--- src/rtl/cnn_pkg.sv ---
// Shared CNN datapath helpers: default sample width, signed range bounds and signed max.
package cnn_pkg;

    localparam int CNN_DATA_BITS = 32;
    localparam int CNN_MAX_BITS  = 64;

    // Largest and smallest signed value representable in 'bits' bits, held at CNN_MAX_BITS.
    function automatic logic signed [CNN_MAX_BITS-1:0] smax_of(input int unsigned bits);
        return (64'sd1 <<< (bits - 1)) - 64'sd1;
    endfunction

    function automatic logic signed [CNN_MAX_BITS-1:0] smin_of(input int unsigned bits);
        return -(64'sd1 <<< (bits - 1));
    endfunction

    function automatic logic signed [CNN_MAX_BITS-1:0] smax(
        input logic signed [CNN_MAX_BITS-1:0] a,
        input logic signed [CNN_MAX_BITS-1:0] b
    );
        return (a > b) ? a : b;
    endfunction

endpackage

--- src/rtl/chan_adder_sat.sv ---
// Combinational channel sum plus bias, reduced to DATA_BITS.
// CHAN_SUM_POOL_SATURATE_EN selects clamping; otherwise the wide sum wraps.
module chan_adder_sat
    import cnn_pkg::*;
#(
    parameter int DATA_BITS = CNN_DATA_BITS,
    parameter int CHANNELS  = 3
) (
    input  logic [CHANNELS*DATA_BITS-1:0] in_data,
    input  logic [DATA_BITS-1:0]          bias,
    output logic [DATA_BITS-1:0]          sum
);

    localparam int WIDE = DATA_BITS + $clog2(CHANNELS + 1);
    localparam int EXT  = WIDE - DATA_BITS;

    logic signed [WIDE-1:0] ext [CHANNELS];
    logic signed [WIDE-1:0] acc;

    for (genvar k = 0; k < CHANNELS; k++) begin : g_ext
        assign ext[k] = {{EXT{in_data[k*DATA_BITS + DATA_BITS-1]}},
                         in_data[k*DATA_BITS +: DATA_BITS]};
    end

    always_comb begin
        acc = {{EXT{bias[DATA_BITS-1]}}, bias};
        for (int unsigned k = 0; k < CHANNELS; k++) begin
            acc = acc + ext[k];
        end
    end

`ifdef CHAN_SUM_POOL_SATURATE_EN
    localparam logic signed [WIDE-1:0] SAT_HI = WIDE'(smax_of(DATA_BITS));
    localparam logic signed [WIDE-1:0] SAT_LO = WIDE'(smin_of(DATA_BITS));

    always_comb begin
        if (acc > SAT_HI) begin
            sum = SAT_HI[DATA_BITS-1:0];
        end else if (acc < SAT_LO) begin
            sum = SAT_LO[DATA_BITS-1:0];
        end else begin
            sum = acc[DATA_BITS-1:0];
        end
    end
`else
    logic [EXT-1:0] unused_hi;

    always_comb begin
        sum       = acc[DATA_BITS-1:0];
        unused_hi = acc[WIDE-1:DATA_BITS];
    end
`endif

endmodule

--- src/rtl/chan_sum_pool.sv ---
// Per-pixel channel sum + bias + ReLU followed by POOL_SIZE x POOL_SIZE max-pooling
// with a valid/ready stream on both sides. Optional clamp: CHAN_SUM_POOL_SATURATE_EN.
module chan_sum_pool
    import cnn_pkg::*;
#(
    parameter int DATA_BITS = CNN_DATA_BITS,
    parameter int CHANNELS  = 3,
    parameter int WIDTH     = 8,
    parameter int HEIGHT    = 8,
    parameter int POOL_SIZE = 2
) (
    input  logic                          clk,
    input  logic                          rst,
    input  logic                          in_valid,
    output logic                          in_ready,
    input  logic [CHANNELS*DATA_BITS-1:0] in_data,
    input  logic [DATA_BITS-1:0]          bias,
    output logic                          out_valid,
    input  logic                          out_ready,
    output logic [DATA_BITS-1:0]          out_data,
    output logic                          out_last
);

    localparam int GROUPS = WIDTH / POOL_SIZE;
    localparam int PW     = $clog2(POOL_SIZE);
    localparam int GW     = (GROUPS > 1) ? $clog2(GROUPS) : 1;
    localparam int YW     = (HEIGHT > 1) ? $clog2(HEIGHT) : 1;

    logic [DATA_BITS-1:0] raw_sum;
    logic [DATA_BITS-1:0] pix;
    logic [DATA_BITS-1:0] gmax;
    logic [DATA_BITS-1:0] gcur;
    logic [DATA_BITS-1:0] lb_rd;
    logic [DATA_BITS-1:0] win;
    logic [DATA_BITS-1:0] line_buf [GROUPS];

    // Column x is carried as (group index gi, position within group px); row as y plus y%POOL_SIZE in py.
    logic [PW-1:0] px;
    logic [PW-1:0] py;
    logic [GW-1:0] gi;
    logic [YW-1:0] y;

    logic accept;
    logic grp_end;
    logic last_grp;
    logic last_row;
    logic win_row;

    function automatic logic [DATA_BITS-1:0] dmax(
        input logic [DATA_BITS-1:0] a,
        input logic [DATA_BITS-1:0] b
    );
        return DATA_BITS'(smax({{(CNN_MAX_BITS-DATA_BITS){a[DATA_BITS-1]}}, a},
                               {{(CNN_MAX_BITS-DATA_BITS){b[DATA_BITS-1]}}, b}));
    endfunction

    chan_adder_sat #(
        .DATA_BITS (DATA_BITS),
        .CHANNELS  (CHANNELS)
    ) u_adder (
        .in_data (in_data),
        .bias    (bias),
        .sum     (raw_sum)
    );

    assign in_ready = !rst && (!out_valid || out_ready);
    assign accept   = in_valid && in_ready;
    assign pix      = raw_sum[DATA_BITS-1] ? '0 : raw_sum;
    assign gcur     = (px == '0) ? pix : dmax(gmax, pix);
    assign grp_end  = (px == PW'(POOL_SIZE - 1));
    assign last_grp = (gi == GW'(GROUPS - 1));
    assign last_row = (y == YW'(HEIGHT - 1));
    assign win_row  = (py == PW'(POOL_SIZE - 1));
    assign lb_rd    = line_buf[gi];
    // The first row of a window band writes the group max; later rows fold into it.
    assign win      = (py == '0) ? gcur : dmax(lb_rd, gcur);

    always_ff @(posedge clk) begin
        if (accept && grp_end) begin
            line_buf[gi] <= win;
        end
    end

    always_ff @(posedge clk) begin
        if (rst) begin
            out_valid <= 1'b0;
            out_last  <= 1'b0;
            out_data  <= '0;
            px        <= '0;
            py        <= '0;
            gi        <= '0;
            y         <= '0;
            gmax      <= '0;
        end else begin
            if (out_ready) begin
                out_valid <= 1'b0;
            end
            if (accept) begin
                gmax <= gcur;
                if (grp_end) begin
                    px <= '0;
                    if (win_row) begin
                        out_data  <= win;
                        out_valid <= 1'b1;
                        out_last  <= last_grp && last_row;
                    end
                    if (last_grp) begin
                        gi <= '0;
                        py <= win_row ? '0 : py + 1'b1;
                        y  <= last_row ? '0 : y + 1'b1;
                    end else begin
                        gi <= gi + 1'b1;
                    end
                end else begin
                    px <= px + 1'b1;
                end
            end
        end
    end

endmodule
--- config.mk ---
export PLATFORM = ihp-sg13g2
export DESIGN_NAME = chan_sum_pool
export DESIGN_NICKNAME = d
export VERILOG_FILES = /design/src/rtl/cnn_pkg.sv /design/src/rtl/chan_adder_sat.sv /design/src/rtl/chan_sum_pool.sv
export SDC_FILE = /design/constraint.sdc
export NUM_CORES = 1
export LEC_CHECK = 0
export ABC_AREA = 1
export BUFFER_PORTS_ARGS = -buffer_cell sg13g2_buf_2
export CORE_ASPECT_RATIO = 0.8
export CORE_UTILIZATION = 55
export DETAILED_ROUTE_END_ITERATION = 10
export PLACE_DENSITY = 0.76
export SYNTH_ARGS = -nofsm -noshare
export SYNTH_HDL_FRONTEND = slang
export SYNTH_SLANG_ARGS = --single-unit
export TNS_END_PERCENT = 20
--- constraint.sdc ---
create_clock -name clk -period 5.85 [get_ports clk]
set_clock_uncertainty 0.05 [all_clocks]
set_input_delay 0.2925 -clock clk [delete_from_list [all_inputs] [get_ports clk]]
set_output_delay 0.2925 -clock clk [all_outputs]
set_load 0.01 [all_outputs]
==> run metrics, run 1 <==
outcome finished, violations left; failing checks fanout limit; total of max-cap violations 0; pre-CTS WS -0.2191 ns; # port buffers 165; Well Taps 0; Min-Delay Path Class input port to flop; register area ~9700 µm²; Final setup viols 0; WP data required a little over 6 ns; crit path time final between 5 and 6 ns; CP max stage cell o21ai_1; Worst path max stage delay 0.17 ns; FF-to-FF Start gmax[13]; share of layout cells above drive strength 1 24.27%; clk sinks 197; area grow syn2layout 20.50%; clock tree buffer depth 3; initial antenna violation count 0; Chip Height roughly 230 µm; worst slew pin tran 0.8747 ns; Synth area leader dfrbpq_1; vias in the first global route around 14000; Post-Route WL around 55000 µm; initial core utilization a little under three fifths; Ports approximately 170; Critical Path Sink Type flop; Critical path buffers and inverters 17; initial DRC count between 700 and 800; Reg2Reg Depth 30; worst reg2reg path endpoint line_buf[0][9]; Routed Antenna Nets 0; grt Metal3 use around 16%; worst rel slew slack between 60% and 70%; GP Congestion between 0.5 and 0.6; Metal4 usage 0.1177%; CP Depth between 60 and 70; CP Launch Type input port; pwr/cell area between 150 and 200 nW/µm²; grt Metal2 use between 20 and 30%; nets@finish 2712; row count between 50 and 60; CP arrival ~5.8 ns; max-fanout violation count 1; Yosys top cell area share 35.46%; Final Max Tran Viols 0; CP Max Fanout 8; pin count of the biggest net entering global routing 17; P_leak between 1000 and 1500 nW; Vias/cell around 5.6; cell count after synthesis approximately 2100; H-Tree Depth 5; Worst Setup SP in_data[1]; Fin Setup TNS 0 ns; area of the multi-input gates about 16000 µm²; CTS tree done; Synth Area per Inst around 13 µm²; Total Die Area 66380 µm²; crit path kind input port to flop; Setup crit end line_buf[0][9]; Fmax 178.3 MHz; PnR worst setup slack 0.2414 ns; first-pass GRT wire length 86210 µm; busiest metal layer after global routing Metal2; Worst-Skew Late Latency approximately 0.38 ns; Final HPWL DP around 44000 µm; sequential share of the synthesized area 35.46%; synthesized cell area 27220 µm²; Routed wire per std cell 21.25 µm; fillers around 2500; drt first pass iters 5; Metal3 WL post-DR 21730 µm; RSZ-0062 raised after global routing yes; Metal2 WL between 30000 and 40000 µm; Core ar. roughly 49000 µm²; final cycle utilization of the critical path 95.87%; Final Hold Fails 0; Vias about 14000; GRT Overall Usage 10.59%; VDD IR max 15.01 mV; Inserted Diodes 0; WL Metal4 2240 µm; gr ovfl total 0; Worst-path clk slew 0.03 ns; Yosys warning total 1; most numerous cell on the critical path nand2_2; largest cells by area after synthesis dfrbpq_1 35%, nand2_1 8.6%, a21oi_2 7.5%; #FFs+latches synth 197; Die W about 280 µm; Top delay family on crit path simple AND/OR/NAND/NOR gates; root buffer cell buf_8; reg2reg setup slack 2.92 ns; Distinct cells, synth 34; Hold-fix buffers, CTS 0; CTS Buf Count 49; # DRC 0
## state kept, by name, indices dropped and copies added, names as in the netlist, named ones only
name	cells
gmax	31
out_data	31
out_valid	1
line_buf	124
out_last	1
y	3
gi	2
grp_end	1
py	1
## tightest hold or removal path, delay by kind of cell
kind                   cells  cell delay, ns
and+or+nand+nor            1            0.03
buffers and inverters      2            0.09
AOI/OAI and AO/OA          1            0.06
## Yosys cell counts
cell type  count
nor2b_1       51
nand3_1      160
buf_2          9
nand2_2      151
nand2b_2       2
nor3_1        10
inv_2          4
xor2_1        18
nor2_2        16
nand4_1        6
tiehi          1
nand2b_1      52
xnor2_1      110
inv_1        144
a21oi_2      141
and3_1         1
buf_16         6
a21oi_1      192
or2_1         17
nor2b_2        4
o21ai_1      108
nand3b_1       7
a22oi_1        2
nand2_1      321
buf_8         11
dfrbpq_1     197
nor4_1         1
buf_4          4
buf_1         78
tielo          1
a21o_1         6
nor3_2         1
nor2_1       228
and2_1         8
## cells by family (layout without fill, tap and decap cells)
group           Yosys count  after routing  share of synthesized area [%]
simple gates           1036           1036                          32.26
compound gates          449            449                          17.88
buf+inv                 256            575                          7.532
flops                   197            197                          35.46
xor+xnor                128            128                          6.826
other cells               2            198                        0.05333
## what timing repair did
| action | CTS | global route |
|---|---|---|
| resized for setup | 0 | 99 |
| setup buffers | 0 | 59 |
| setup endpoints to repair | 0 | 155 |
## area by class of cell
| cell class | instances | share of cell area, % |
|---|---|---|
| clock buffers | 49 | 4.586 |
| clock inverters | 5 | 0.08297 |
| inverters | 148 | 2.522 |
| multi-input cells | 1613 | 47.86 |
| flip-flops and latches | 197 | 29.42 |
| tie cells | 198 | 4.381 |
| repair buffers | 373 | 11.15 |
## routing by layer
layer	up-vias	part of all wire [%]
Metal4	0	4.1
Metal1	7676	-
Metal2	6306	56
Metal3	404	40
Metal5	-	0
## metrics by stage
step	hold slack, ns	power (W)	util [%]	cells	area (µm²)
final	0.08318	0.006411	67.24	2583	32800
after global placement	0.2409	0.004713	61.82	2470	30160
after detailed placement	0.2445	0.004782	61.82	2470	30160
after CTS	0.05310	0.006028	64.96	2524	31690
after global routing	0.06958	0.006797	67.24	2583	32800
after floorplan	0.2314	0.004259	-	2264	28640
## cell usage in the layout (no fill, tap or decap), types with 7 or more instances in the layout
master	instances
a21oi_1	185
nand2_2	175
buf_2	165
xor2_1	18
o21ai_1	108
nor2_2	31
tiehi	197
inv_1	145
buf_4	10
or2_1	17
a21oi_2	148
nand2b_1	52
buf_8	59
nor2_1	213
buf_16	20
and2_1	8
xnor2_1	110
nand3_1	160
nor3_1	10
nor2b_1	47
dfrbpq_1	197
nand3b_1	7
nor2b_2	8
buf_1	168
nand2_1	297
## how the worst min path moves through the flow
stage	from	to	slack [ns]	depth (start not counted)
after detailed placement	line_buf[0][6]	line_buf[0][6]	0.24	2
after global routing	out_ready	out_valid	0.07	4
after CTS	out_ready	out_valid	0.05	4
after global placement	line_buf[2][8]	line_buf[2][8]	0.24	2
final	out_ready	out_valid	0.08	4
after floorplan	line_buf[2][21]	line_buf[2][21]	0.23	2
## where the power goes
part | switching [W] | total [W] | internal [W]
clock network | 0.000421 | 0.00124 | 0.000815
logic | 0.00183 | 0.00304 | 0.00121
registers | 0.0000723 | 0.00214 | 0.00207
Power figures use the tool's default switching activity.
==> run 2: changes to the inputs <==
Settings changed: SYNTH_HIERARCHICAL set to 1.
==> run metrics, run 2 <==
crit path kind input port to flop; main combinational cell family by area after synthesis simple AND/OR/NAND/NOR gates; Well Taps 0; VDD IR max 6.391 mV; Main synth FF type dfrbpq_1; largest registers line_buf x124, gmax x31, out_data x31; Distinct cells, synth 36; # DRC 0; Yosys warning total 4; H-Tree Depth 5; most numerous cell on the critical path nand2_2; Routed wire per std cell approximately 20 µm; Yosys top cell area share a little under two fifths; Post-synth top cells 325 x nand2_1, 255 x a21oi_1, 229 x nor2_1, 197 x dfrbpq_1, 139 x nand3_1; vias in the first global route between 10000 and 15000; GP Congestion 0.5730; synthesized cell area approximately 26000 µm²; register area 9651 µm²; hold wc startpoint out_ready; Ports roughly 170; area of the multi-input gates around 15000 µm²; max-fanout violation count 1; CP Launch Type input port; row count 51; CTS Buf Count 49; Core ar. 47010 µm²; Die W around 280 µm; Chip Height 230.6 µm; share of layout cells above drive strength 1 roughly a fifth; CP arrival approximately 5.6 ns; Largest register FFs between 100 and 150; Final setup viols 0; Total Die Area 64480 µm²; clock tree buffer depth 3; nets@finish roughly 2600; total of max-cap violations 0; Synth Area per Inst 13.07 µm²; final cycle utilization of the critical path 91.87%; pin count of the biggest net entering global routing 17; initial core utilization between 50% and 60%; Final Hold Fails 0; clk sinks between 150 and 200; commonest non-fill, non-tap cell in the layout nand2_1; compound-gate portion of the synthesized area a little under a fifth; failing checks fanout limit; root buffer cell buf_8; Biggest register line_buf; CP Max Fanout 8; initial DRC count 712; #FFs+latches synth 197; Critical Path Sink Type flop; cell count after synthesis approximately 2000; first-pass GRT wire length 81840 µm; fin cells between 2000 and 2500; sequential share of the synthesized area around 37%; Worst-path clk slew 0.03 ns; Final HPWL DP 41240 µm; initial antenna violation count 0; Post-Route WL around 50000 µm; largest cells by area after synthesis dfrbpq_1 37%, nand2_1 9.0%, a21oi_1 8.8%; outcome finished, violations left; CP max stage cell nand2b_1; post-synthesis mux area share 0%; crit path time final 5.375 ns; Placed Cells 2409; fillers around 2500; Min-Delay Path Class input port to flop; pwr/cell area around 190 nW/µm²; Final Cell Area ~31000 µm²; WP data required between 6 and 7 ns; CTS tree done; Final Max Tran Viols 0; simple-gate share of the synthesized area 31.95%; most frequent cells in the layout 315 x nand2_1, 249 x a21oi_1, 226 x nor2_1, 197 x dfrbpq_1, 197 x tiehi; P_leak approximately 1200 nW; worst rel slew slack around four fifths; Inserted Diodes 0; worst slew pin tran around 0.52 ns; Vias/cell between 5 and 6; Worst-Skew Late Latency ~0.37 ns; Synth area leader dfrbpq_1; Fmax roughly 190 MHz; Vias 13880; Routed Antenna Nets 0; top-count cell post-synth nand2_1; gr ovfl total 0; XOR/XNOR share of the synthesized area roughly 6%; Worst path max stage delay roughly 0.18 ns; drt first pass iters 5; GRT Overall Usage 10.18%; Post-DP Area approximately 29000 µm²; # port buffers 165; area grow syn2layout 18.61%; Worst Setup SP in_data[35]
-- run 2: cell types whose count changed after synthesis, sizes merged, moves of 7 or more --
cell	before	now
a21oi	333	347
buf	108	93
inv	148	140
nand2	472	448
nand2b	54	74
nand3	160	139
nor2	244	233
nor2b	55	44
or2	17	24
xnor2	110	98
xor2	18	11
-- run 2: metal layers --
layer   global-route usage (%)  part of all wire (%)  vias to the layer above  wire, µm
Metal5                       0                 0.012                        -         6
Metal4                  0.2095                   3.4                        2      1726
Metal3                   15.38                    40                      297     20450
Metal2                   26.09                    56                     6105     28660
Metal1                       -                     -                     7471         -
-- run 2: critical path, delay by kind of cell --
family | cells | cell delay (ns)
AND/OR/NAND/NOR | 46 | 2.94
buffers and inverters | 11 | 1.08
XOR/XNOR | 5 | 0.75
AO/OA/AOI/OAI | 5 | 0.52
-- run 2: layout make-up --
class | instances | area share [%]
sequential | 197 | 30.92
inverter | 140 | 2.523
tie | 198 | 4.604
timing repair buffer | 324 | 9.307
clock buffer | 49 | 4.819
multi-input combinational | 1582 | 47.74
clock inverter | 5 | 0.08719
-- run 2: stage by stage --
| stage | hold slack, ns | setup slack (ns) | setup TNS, ns | utilization (%) | total power [W] |
|---|---|---|---|---|---|
| finish | 0.07975 | 0.4754 | 0 | 66.40 | 0.005931 |
| global route | 0.05250 | -0.04786 | -1.945 | 66.40 | 0.006300 |
| CTS | 0.05062 | 0.2689 | 0 | 65.28 | 0.005774 |
| detailed placement | 0.2431 | -0.09012 | -5.925 | 62.03 | 0.004535 |
| global placement | 0.2427 | 0.09252 | 0 | 62.03 | 0.004475 |
| floorplan | 0.2312 | 0.8627 | 0 | - | 0.004091 |
-- run 2: worst paths after layout --
kind,end,slack (ns),cells past startpoint
worst min register to register,line_buf[2][5],0.25,2
worst max-delay path,line_buf[1][4],0.48,67
worst min-delay path,out_valid,0.08,4
worst max register to register,line_buf[1][4],2.84,23
-- run 2: kinds of logic (layout without fill, tap and decap cells) --
family | count (synthesis) | after routing
AOI/OAI and AO/OA | 472 | 472
DFF | 197 | 197
xor gates and xnor gates | 109 | 109
and+or+nand+nor | 1001 | 1001
other | 2 | 198
buffers and inverters | 233 | 518
-- run 2: repair_timing --
item | in CTS | in global routing
hold endpoints to repair | 0 | 0
hold buffers | 0 | 0
resized for setup | 0 | 60
setup buffers | 0 | 32
endpoints found under the setup margin | 0 | 155
-- run 2: where the power goes --
group	switching, W	internal, W
registers	0.0000819	0.00211
logic	0.00158	0.000926
clock network	0.000419	0.000814
total	0.00208	0.00385
==> run 3: changes to the inputs <==
Settings changed: ABC_AREA 1 to unset, CORE_MARGIN set to 25, PLACE_DENSITY 0.76 to 0.74, SKIP_LAST_GASP set to 1.
==> run metrics, run 3 <==
outcome finished, violations left; failing checks fanout limit; CP max stage cell a221oi_1; Die W 344.1 µm; Int Power a little under 0.006 W; Worst-path clk slew about 0.02 ns; first-pass GRT wire length between 100000 and 150000 µm; CP Max Fanout 8; final cycle utilization of the critical path roughly 97%; P_leak approximately 1800 nW; top-count cell post-synth nor2_1; XOR/XNOR share of the synthesized area about 7.6%; H-Tree Depth 5; largest cells by area after synthesis dfrbpq_1 25%, nand3_1 6.9%, xnor2_1 6.3%; Vias ~23000; Largest register FFs approximately 120; CP arrival about 5.8 ns; crit path time final approximately 5.7 ns; Hold-fix buffers, CTS 0; GP Congestion ~0.56; Worst-Skew Late Latency roughly 0.32 ns; total of max-cap violations 0; # DRC 0; Min-Delay Path Class input port to flop; Sw Pwr roughly 0.0047 W; row count 61; most frequent cells in the layout 327 x buf_1, 304 x nor2_1, 290 x nand3_1, 284 x nand2_1, 222 x buf_2; Final setup viols 0; Critical Path Sink Type flop; RSZ-0062 raised after global routing yes; Yosys warning total 4; Final Hold Fails 0; Chip Height 285.2 µm; pwr/cell area about 250 nW/µm²; Inserted Diodes 0; Design Power about 0.011 W; pin count of the biggest net entering global routing 17; most numerous cell on the critical path buf_1; nets@finish 3578; Final Cell Area 42990 µm²; Well Taps 0; clock tree buffer depth 3; Ports 167; main combinational cell family by area after synthesis simple AND/OR/NAND/NOR gates; worst slew pin tran 0.4352 ns; initial antenna violation count 0; gr ovfl total 0; CTS tree done; Fin Setup TNS 0 ns; CP Launch Type input port; Routed wire per std cell between 20 and 30 µm; Main synth FF type dfrbpq_1; clock share of power roughly 16%; Routed Antenna Nets 0; Biggest register line_buf; fin util ~64%; clk sinks 197; crit path kind input port to flop; initial core utilization between 50 and 60%; # port buffers 165; largest registers line_buf x124, gmax x31, out_data x31; max-fanout violation count 1; cell count after synthesis slightly below 3000; Distinct cells, synth 43; Flop pwr share 21.5%; final hold slack approximately 0.17 ns; Post-Route WL around 95000 µm; Synth area leader dfrbpq_1; sw frac 44.29%; Final Max Tran Viols 0; compound-gate portion of the synthesized area between 10% and 20%; Gate power share 62.3%; Post-DP Area 40400 µm²; Total Die Area around 100000 µm²; area grow syn2layout 13.01%; Worst path max stage delay around 0.25 ns; GRT Overall Usage between 10% and 20%; Post-synth top cells 305 x nor2_1, 290 x nand3_1, 286 x nand2_1, 200 x buf_1, 197 x dfrbpq_1; initial DRC count 2035; commonest non-fill, non-tap cell in the layout buf_1; CTS Buf Count 49; VDD IR max approximately 11 mV; post-synthesis mux area share under 10%; root buffer cell buf_16; share of layout cells above drive strength 1 under 10%; Core ar. 67620 µm²; worst rel slew slack just over 80%; simple-gate share of the synthesized area a little over a third; Yosys top cell area share 25.37%; sequential share of the synthesized area around 25%; Final HPWL DP about 76000 µm; drt first pass iters 5; Vias/cell ~6.7; Synth Area per Inst around 13 µm²; vias in the first global route approximately 22000; synthesized cell area approximately 38000 µm²; WP data required 5.98 ns; Fmax between 150 and 200 MHz; #FFs+latches synth approximately 200
## run 3: changes by cell type in the layout (fill, tap and decap cells not counted), sizes merged, moves of 70 or more
cell   delta
or2      +77
a21oi   -194
nand3   +151
buf     +256
nor2     +75
a22oi   +189
inv      -70
nand2   -159
## run 3: power groups by stage
stage	sequential (W)	clock, W	combinational (W)
after floorplan	0.00218	0	0.00559
after global placement	0.00228	0	0.00608
after detailed placement	0.00229	0	0.00629
after CTS	0.00228	0.00173	0.00635
after global routing	0.00230	0.00179	0.00715
final	0.00228	0.00172	0.00664
## run 3: path summary, 6_finish.rpt
kind | from | slack (ns) | cells past startpoint | to
worst max-delay path | in_data[47] | 0.16 | 45 | out_data[5]
worst min-delay path | in_valid | 0.17 | 3 | out_valid
worst max register to register | flop | 2.12 | 20 | out_data[5]
worst min register to register | line_buf[2][17] | 0.27 | 2 | line_buf[2][17]
## run 3: routing by layer
metal	track usage, %	wire, µm	vias up
Metal1	-	-	11340
Metal2	29.54	45590	10540
Metal3	19.71	42110	1149
Metal4	0.8543	6969	41
Metal5	0.05946	272	-
## run 3: layout make-up
class	count	area, µm²
Sequential cell	197	9651
Multi-Input combinational cell	2350	24250
Clock inverter	5	27.22
Fill cell	3635	24630
Tie cell	198	1437
Timing Repair Buffer	580	5019
Inverter	70	388.3
Clock buffer	49	2223
## run 3: per-stage QoR
stage	worst slack (ns)	std cells
5_1_grt	-0.1277	3449
3_5_place_dp	-0.4884	3365
6_report	0.1576	3449
4_1_cts	0.001925	3424
3_3_place_gp	-0.1461	3361
2_1_floorplan	0.9014	3153
## run 3: logic make-up (layout without fill, tap and decap cells)
kind of cell	Yosys count	in the layout
AO/OA/AOI/OAI	621	621
other	2	198
XOR/XNOR	198	198
AND/OR/NAND/NOR	1489	1489
multiplexers	42	42
flip-flops	197	197
buffers and inverters	408	704
## run 3: worst max-delay path: cells and delay by family
family	cells	cell delay [ns]
simple gates	16	1.80
buf+inv	15	1.74
compound gates	12	1.64
xor+xnor	2	0.30
## run 3: repair_timing
action | in CTS | in global routing
resized for setup | 0 | 21
setup endpoints to repair | 35 | 155
setup buffers | 5 | 25
gates cloned | 0 | 0
pin swaps | 2 | 17
